**src/rtl/register_file_sb.sv**
```systemverilog
// register_file_sb: register file for the multicycle CPU datapath.
// It has two combinational read ports, one synchronous write port and an
// optional write-to-read bypass. A pending bit per register records the
// destination of each in-flight instruction, so control can stall on
// RAW and WAW hazards.
module register_file_sb #(
    parameter int XLEN     = 32,
    parameter int NREG     = 32,
    parameter int AW       = $clog2(NREG),
    parameter bit ZERO_REG = 1'b1,
    parameter bit BYPASS   = 1'b1
) (
    input  logic            clk,
    input  logic            rst,
    input  logic [AW-1:0]   rs1_add,
    input  logic [AW-1:0]   rs2_add,
    output logic [XLEN-1:0] rd1,
    output logic [XLEN-1:0] rd2,
    input  logic            we,
    input  logic [AW-1:0]   rd_add,
    input  logic [XLEN-1:0] wr_data,
    input  logic            issue_valid,
    input  logic [AW-1:0]   issue_rd,
    output logic            issue_ready,
    output logic            busy1,
    output logic            busy2,
    output logic [AW:0]     pending_cnt
);

    logic [XLEN-1:0] regs_q [NREG];
    logic [NREG-1:0] pending_q;
    logic [NREG-1:0] pending_d;
    logic [AW:0]     cnt_q;
    logic [AW:0]     cnt_d;

    logic wr_en;        // write that actually lands in storage
    logic issue_zero;   // issue aimed at the hardwired zero register
    logic issue_acc;    // accepted issue that marks a real register
    logic set_new;      // pending bit goes 0 -> 1 this edge
    logic clr_hit;      // pending bit goes 1 -> 0 this edge

    assign wr_en      = we && !(ZERO_REG && (rd_add == '0));
    assign issue_zero = ZERO_REG && (issue_rd == '0);

    // Issue is allowed when the slot is free or is being freed by this cycle's write
    always_comb begin
        issue_ready = 1'b1;
        if (!rst && !issue_zero)
            issue_ready = !pending_q[issue_rd] || (we && (rd_add == issue_rd));
    end

    // Next pending vector: the write clears first, then an accepted issue sets (set wins)
    always_comb begin
        pending_d = pending_q;
        issue_acc = issue_valid && issue_ready && !issue_zero;
        set_new   = issue_acc && !pending_q[issue_rd];
        clr_hit   = we && pending_q[rd_add] && !(issue_acc && (issue_rd == rd_add));
        if (we)
            pending_d[rd_add] = 1'b0;
        if (issue_acc)
            pending_d[issue_rd] = 1'b1;
        if (ZERO_REG)
            pending_d[0] = 1'b0;
        cnt_d = cnt_q + {{AW{1'b0}}, set_new} - {{AW{1'b0}}, clr_hit};
    end

    // Data storage: one register per entry, each with its own write decode
    generate
        for (genvar gi = 0; gi < NREG; gi++) begin : g_reg
            always_ff @(posedge clk or posedge rst) begin
                if (rst)
                    regs_q[gi] <= '0;
                else if (wr_en && (rd_add == AW'(gi)))
                    regs_q[gi] <= wr_data;
            end
        end
    endgenerate

    // Pending bits and their population count update on the same edge
    always_ff @(posedge clk or posedge rst) begin
        if (rst) begin
            pending_q <= '0;
            cnt_q     <= '0;
        end else begin
            pending_q <= pending_d;
            cnt_q     <= cnt_d;
        end
    end

    assign pending_cnt = cnt_q;

    // Read port 1: zero register, then bypass, then storage
    always_comb begin
        rd1   = '0;
        busy1 = 1'b0;
        if (!rst && !(ZERO_REG && (rs1_add == '0))) begin
            if (BYPASS && we && (rd_add == rs1_add)) begin
                rd1 = wr_data;
            end else begin
                rd1   = regs_q[rs1_add];
                busy1 = pending_q[rs1_add];
            end
        end
    end

    // Read port 2: same priority as port 1
    always_comb begin
        rd2   = '0;
        busy2 = 1'b0;
        if (!rst && !(ZERO_REG && (rs2_add == '0))) begin
            if (BYPASS && we && (rd_add == rs2_add)) begin
                rd2 = wr_data;
            end else begin
                rd2   = regs_q[rs2_add];
                busy2 = pending_q[rs2_add];
            end
        end
    end

endmodule

```
**config.mk**
```make
export PLATFORM = ihp-sg13g2
export DESIGN_NAME = register_file_sb
export DESIGN_NICKNAME = d
export VERILOG_FILES = /design/src/rtl/register_file_sb.sv
export SDC_FILE = /design/constraint.sdc
export NUM_CORES = 2
export LEC_CHECK = 0
export BUFFER_PORTS_ARGS = -buffer_cell sg13g2_buf_2
export CAP_MARGIN = 20
export CORE_MARGIN = 22
export CORE_UTILIZATION = 40
export CTS_CLUSTER_SIZE = 5
export DETAILED_ROUTE_END_ITERATION = 8
export PLACE_DENSITY = 0.68
export SETUP_SLACK_MARGIN = 0.2
export SYNTH_ARGS = -nofsm -noshare
export SYNTH_HDL_FRONTEND = slang
export SYNTH_SLANG_ARGS = --single-unit
```
**constraint.sdc**
```tcl
create_clock -name clk -period 24.6 [get_ports clk]
set_input_delay 3.69 -clock clk [delete_from_list [all_inputs] [get_ports clk]]
set_output_delay 3.69 -clock clk [all_outputs]
set_load 0.02 [all_outputs]
```
== After elaboration in Yosys (flattened, before gate mapping) ==
Index checks and enable logic that the tools add are counted.

* Flip-flop bits (word level): 1061
* Bits in latches: 0
* Bits in writable memories: 0
* Bits in read-only memories: 0
* Bits of input ports: 56
* Output and inout port bits: 73
* Word-level logic and storage cells: 172
* Memories: 0

* Add/sub/neg operators: 2
* $mul: 0
* Divide/modulo/power cells: 0
* Magnitude comparators: 8
* Equal/unequal tests: 35
* Shift-type cells: 0
* Mux-type cells: 29
* Bitwise logic cells: 5
* Reductions and logical operators: 59

{| class="wikitable"
|+ Operators with widths
! operator !! count
|-
| binary-select mux 32 bit (select 5 bit) || 2
|-
| two-way mux 32 bit || 10
|-
| equality test 5 bit, second input constant || 16
|-
| logical AND 1 bit || 47
|-
| equality test 5 x 4 -> 1 bit, second input constant || 8
|-
| AND 32 bit || 1
|-
| NOT 32 bit || 1
|-
| bitwise OR 32 bit || 1
|-
| less-than comparator 5 x 6 -> 1 bit, second input constant || 4
|-
| binary-select mux 1 bit (select 5 bit) || 4
|-
| equality test 5 x 3 -> 1 bit, second input constant || 4
|-
| equality test 5 bit || 4
|-
| zero test 5 bit || 4
|-
| >= comparator 6 bit, second input constant || 2
|-
| NOT 5 -> 6 bit || 2
|-
| two-way mux 1 bit || 11
|-
| demux 1 bit (select 5 bit) || 2
|-
| equality test 5 x 2 -> 1 bit, second input constant || 2
|-
| >= comparator 5 x 1 -> 1 bit, second input constant || 2
|-
| zero test 1 bit || 7
|-
| adder 6 x 1 -> 6 bit || 1
|-
| subtractor 6 x 1 -> 6 bit || 1
|-
| equality test 5 x 1 -> 1 bit, second input constant || 1
|-
| logical OR 1 bit || 1
|}

== Logic depth before layout (Yosys ltp) ==
* Word-level depth: 11
* Mapped depth: 12

== Least setup slack after synthesis ==
No wires, ideal clock.

* Path type: input to output
* Start point: input rst
* End point: output rd2[10]
* Arrival: 19404 ps
* Setup slack: 1506 ps
* Cell stages on the path: 5
* Path buffers: 2
* Path through: inv_1 > o21ai_1 > buf_1 > buf_1 > a21oi_1

* Cells in the longest elaborated chain, start to end: 3

{| class="wikitable"
|+ RTL lines
! what !! RTL line !! source
|-
| from (decl) || 14 || <nowiki>input logic rst,</nowiki>
|-
| zero test 1 bit || 110 || <nowiki>if (!rst && !(ZERO_REG && (rs2_add == '0))) begin</nowiki>
|-
| logical AND 1 bit || 110 ||
|-
| two-way mux 32 bit || 110 ||
|-
| to (decl) || 18 || <nowiki>output logic [XLEN-1:0] rd2,</nowiki>
|}

Every way passes these cells.

== Worst setup path after layout ==
* Start point: input rs2_add[0]
* End point: output rd2[20]

* Cells in the longest elaborated chain, start to end: 6
* Elaborated cells on any way between the ends: 11
* Classes of those cells: eq/ne (1); mux (5); bitwise (1); reduce/logical (4)

{| class="wikitable"
|+ RTL lines
! what !! RTL line !! source
|-
| from (decl) || 16 || <nowiki>input logic [AW-1:0] rs2_add,</nowiki>
|-
| NOT 5 -> 6 bit (implied by the code) || 114 || <nowiki>rd2 = regs_q[rs2_add];</nowiki>
|-
| binary-select mux 32 bit (select 5 bit) || 114 ||
|-
| two-way mux 32 bit (implied by the code) (2 in a row) || 114 ||
|-
| two-way mux 32 bit || 111 || <nowiki>if (BYPASS && we && (rd_add == rs2_add)) begin</nowiki>
|-
| two-way mux 32 bit (*) || 110 ||
|}

Mark *: on every way between the ends. The rest lies on a longest branch, timed or not. The select of a mux whose other input is x is not followed.

==> results.json <==
{
  "port_buffers": 128,
  "violations": "fanout limit",
  "synth-simple-area-share_pct": 2.359,
  "start_util_pct": 40.20,
  "clock.fmax_ghz": 0.09224,
  "hold_class": "register to register",
  "drive_gt1_share_pct": 8.867,
  "wl_metal3_mm": 113.2,
  "vias_per_cell": 8.163,
  "max_slew_margin_pct": 55.90,
  "crit_path_start": "rs2_add[0]",
  "syn_area_um2": 103600,
  "overflow": 0,
  "fillers": 13670,
  "finalPower_mw": 5.799,
  "holdPathStages": 1,
  "root_buffer": "buf_16",
  "synthMuxAreaShare_pct": 41.56,
  "dpl_worst_slack_ps": 13780,
  "track_usage_pct": 10.02,
  "hold_viol_final": 0,
  "synth_largest_area_cell": "dfrbpq_1",
  "wl_metal4_mm": 6.445,
  "grt_setup_unrepaired": "false",
  "routed_wl_mm": 242.1,
  "cpMaxStageDelayCell": "buf_1",
  "antenna_found_initial": 5,
  "area_growth_pct": 13.61,
  "cts_setup_buffers": 0,
  "ys_ff_latch": 1029,
  "core_area_um2": 257700,
  "vias": 36730,
  "cts_made_buffers": 255,
  "tapCellCount": 0,
  "stdcell_count": 4500,
  "path_common_cell": "buf_1",
  "dp.cells": 4230,
  "clk_latency_ps": 440,
  "final_nets": 4543,
  "cts_tree": "built",
  "timing.rr.start": "pending_q[11]",
  "peakVddDrop_uv": 1309,
  "io_pins": 129,
  "yosysWarnings": 1,
  "worst-setup-path-type": "input port to output pin",
  "syn_nets": 3956,
  "gp_congestion": 0.4885,
  "grt_pass1_wl_mm": 344.5,
  "fin_area_um2": 117700,
  "drv_fanout": 1,
  "critical_path.cell_chain": "buf_2, buf_1, buf_1, buf_1, buf_1, buf_1, buf_1, buf_1, buf_1, mux4_1, mux4_1, mux2_1, nand2_1, a21oi_1, buf_2",
  "grt_max_degree": 17,
  "period_minus_slack_ps": 10840,
  "fin_util_pct": 45.67,
  "drc_errors": 0,
  "die_width_um": 552.9,
  "maxCapViolCount": 0,
  "reg2reg_depth": 7,
  "first_global_vias": 39070,
  "drt_iter0_markers": 2295,
  "hold_buffers": 0,
  "tns_ps": 0,
  "crit_arrival_ps": 7150,
  "dr.pass1.iters": 5,
  "cts.repair.resized": 0,
  "hpwl_mm": 177.4,
  "slowest_delay_ps": 370,
  "synthDistinctLibCells": 33,
  "wire_per_inst_um": 53.79,
  "post-route-period-util_pct": 44.07,
  "p_per_area_nw_per_um2": 49.27,
  "synth_compound_area_share_pct": 2.274,
  "dpl_cell_area_um2": 105500,
  "cts_sinks": 1029,
  "drv_slew": 0,
  "r2r_end": "pending_cnt[1]",
  "skew_ps": 12.33,
  "status": "finished, violations left",
  "worst_setup_path_start_kind": "input port",
  "n_antenna_cell": 0,
  "clockBufferDepth": 4,
  "fp.dieH_um": 552.9,
  "cp_num_cells": 15,
  "critical_path.max_fanout": 8,
  "cts_max_level": 5,
  "crit_path_end_kind": "output pin",
  "setup_slack_ps": 13760,
  "row_count": 134,
  "synth_xor_area_share_pct": 0.3082,
  "crit_family": "buffers and inverters",
  "holdWs_ps": 281.0,
  "r2r_slack_ps": 22760,
  "drt-metal2-wl_mm": 121.6,
  "synth.avg_cell_area_um2": 26.57,
  "drtAntennaViolNets": 0,
  "worst_pin_slew_ps": 1106,
  "synth_cells": 3900,
  "die_area_um2": 305700,
  "hold_end": "pending_cnt[5]",
  "clk_pin_slew_ps": 20,
  "p_leak_nw": 9770,
  "setup_viol": 0,
  "yosys-top-cells-area": "dfrbpq_1 49%, mux4_1 22%, mux2_1 19%, buf_1 2.0%, buf_2 1.9%",
  "hp-start": "pending_cnt[5]",
  "yosysTopAreaCellShare_pct": 48.66,
  "ys_seq_area_share_pct": 48.66,
  "crit_required_ps": 20910,
  "synth_comb_area_leader": "multiplexers",
  "worst-path-buf-inv": 10
}
[synthesized netlist by cell type]
library cell	number
nor4_2	1
and2_1	33
buf_1	291
and3_1	2
nand2b_2	1
nand2_1	108
a21oi_1	35
or3_1	2
buf_2	213
nand3b_1	6
nor3_1	9
or2_1	2
mux4_1	602
buf_8	6
or4_1	4
xor2_1	7
a221oi_1	2
and4_1	1
a21o_1	4
inv_1	77
buf_16	3
dfrbpq_1	1029
o21ai_1	131
xnor2_1	15
nand3_1	14
a22oi_1	71
buf_4	19
nand4_1	10
nand2b_1	43
mux2_1	1109
nor2b_1	14
nor4_1	3
nor2_1	33
[per-layer routing]
layer,vias up,global-route usage (%),part of all wire [%]
Metal1,17480,-,-
Metal3,822,16.89,47
Metal4,21,0.1371,2.7
Metal5,-,0.1115,0.34
Metal2,18410,23.51,50
[kinds of logic (layout without fill, tap and decap cells)]
logic type | count (synthesis) | after routing
multiplexers | 1711 | 1711
flip-flops | 1029 | 1029
buffers and inverters | 609 | 1209
AND/OR/NAND/NOR | 286 | 286
AO/OA/AOI/OAI | 243 | 243
XOR/XNOR | 22 | 22
[sequential cells by signal, indices dropped and copies added, names as in the netlist]
register     cells
pending_cnt      6
pending_q       31
regs_q         992
[final cells by class]
type	count	area [µm²]	area share [%]
clock inverters	1	5.443	0.004624
inverters	77	419.1	0.3561
clock buffers	269	12200	10.37
flip-flops and latches	1029	50410	42.83
multi-input cells	2262	48180	40.93
repair buffers	862	6488	5.512
[cells in the final DEF, fill, tap and decap left out, types with 15 or more instances in the layout]
cell type     n
buf_1       734
and2_1       33
a22oi_1      71
nor2_1       33
a21oi_1      35
nand2b_1     43
nand2_1     108
mux2_1     1109
buf_16      269
xnor2_1      15
inv_1        78
o21ai_1     131
buf_2       128
dfrbpq_1   1029
mux4_1      602
[power by group]
| part | internal, mW | switching (mW) |
|---|---|---|
| Combinational | 0.432 | 0.261 |
| Clock | 1.58 | 0.637 |
| Sequential | 2.70 | 0.177 |
[how the worst max path moves through the flow]
stage | end | slack [ps]
after floorplan | rd2[10] | 1510
after global placement | rd2[20] | 13820
after detailed placement | rd2[20] | 13780
after CTS | rd2[20] | 13770
after global routing | rd2[20] | 13580
final | rd2[20] | 13760
(Power assumes the default switching activity.)
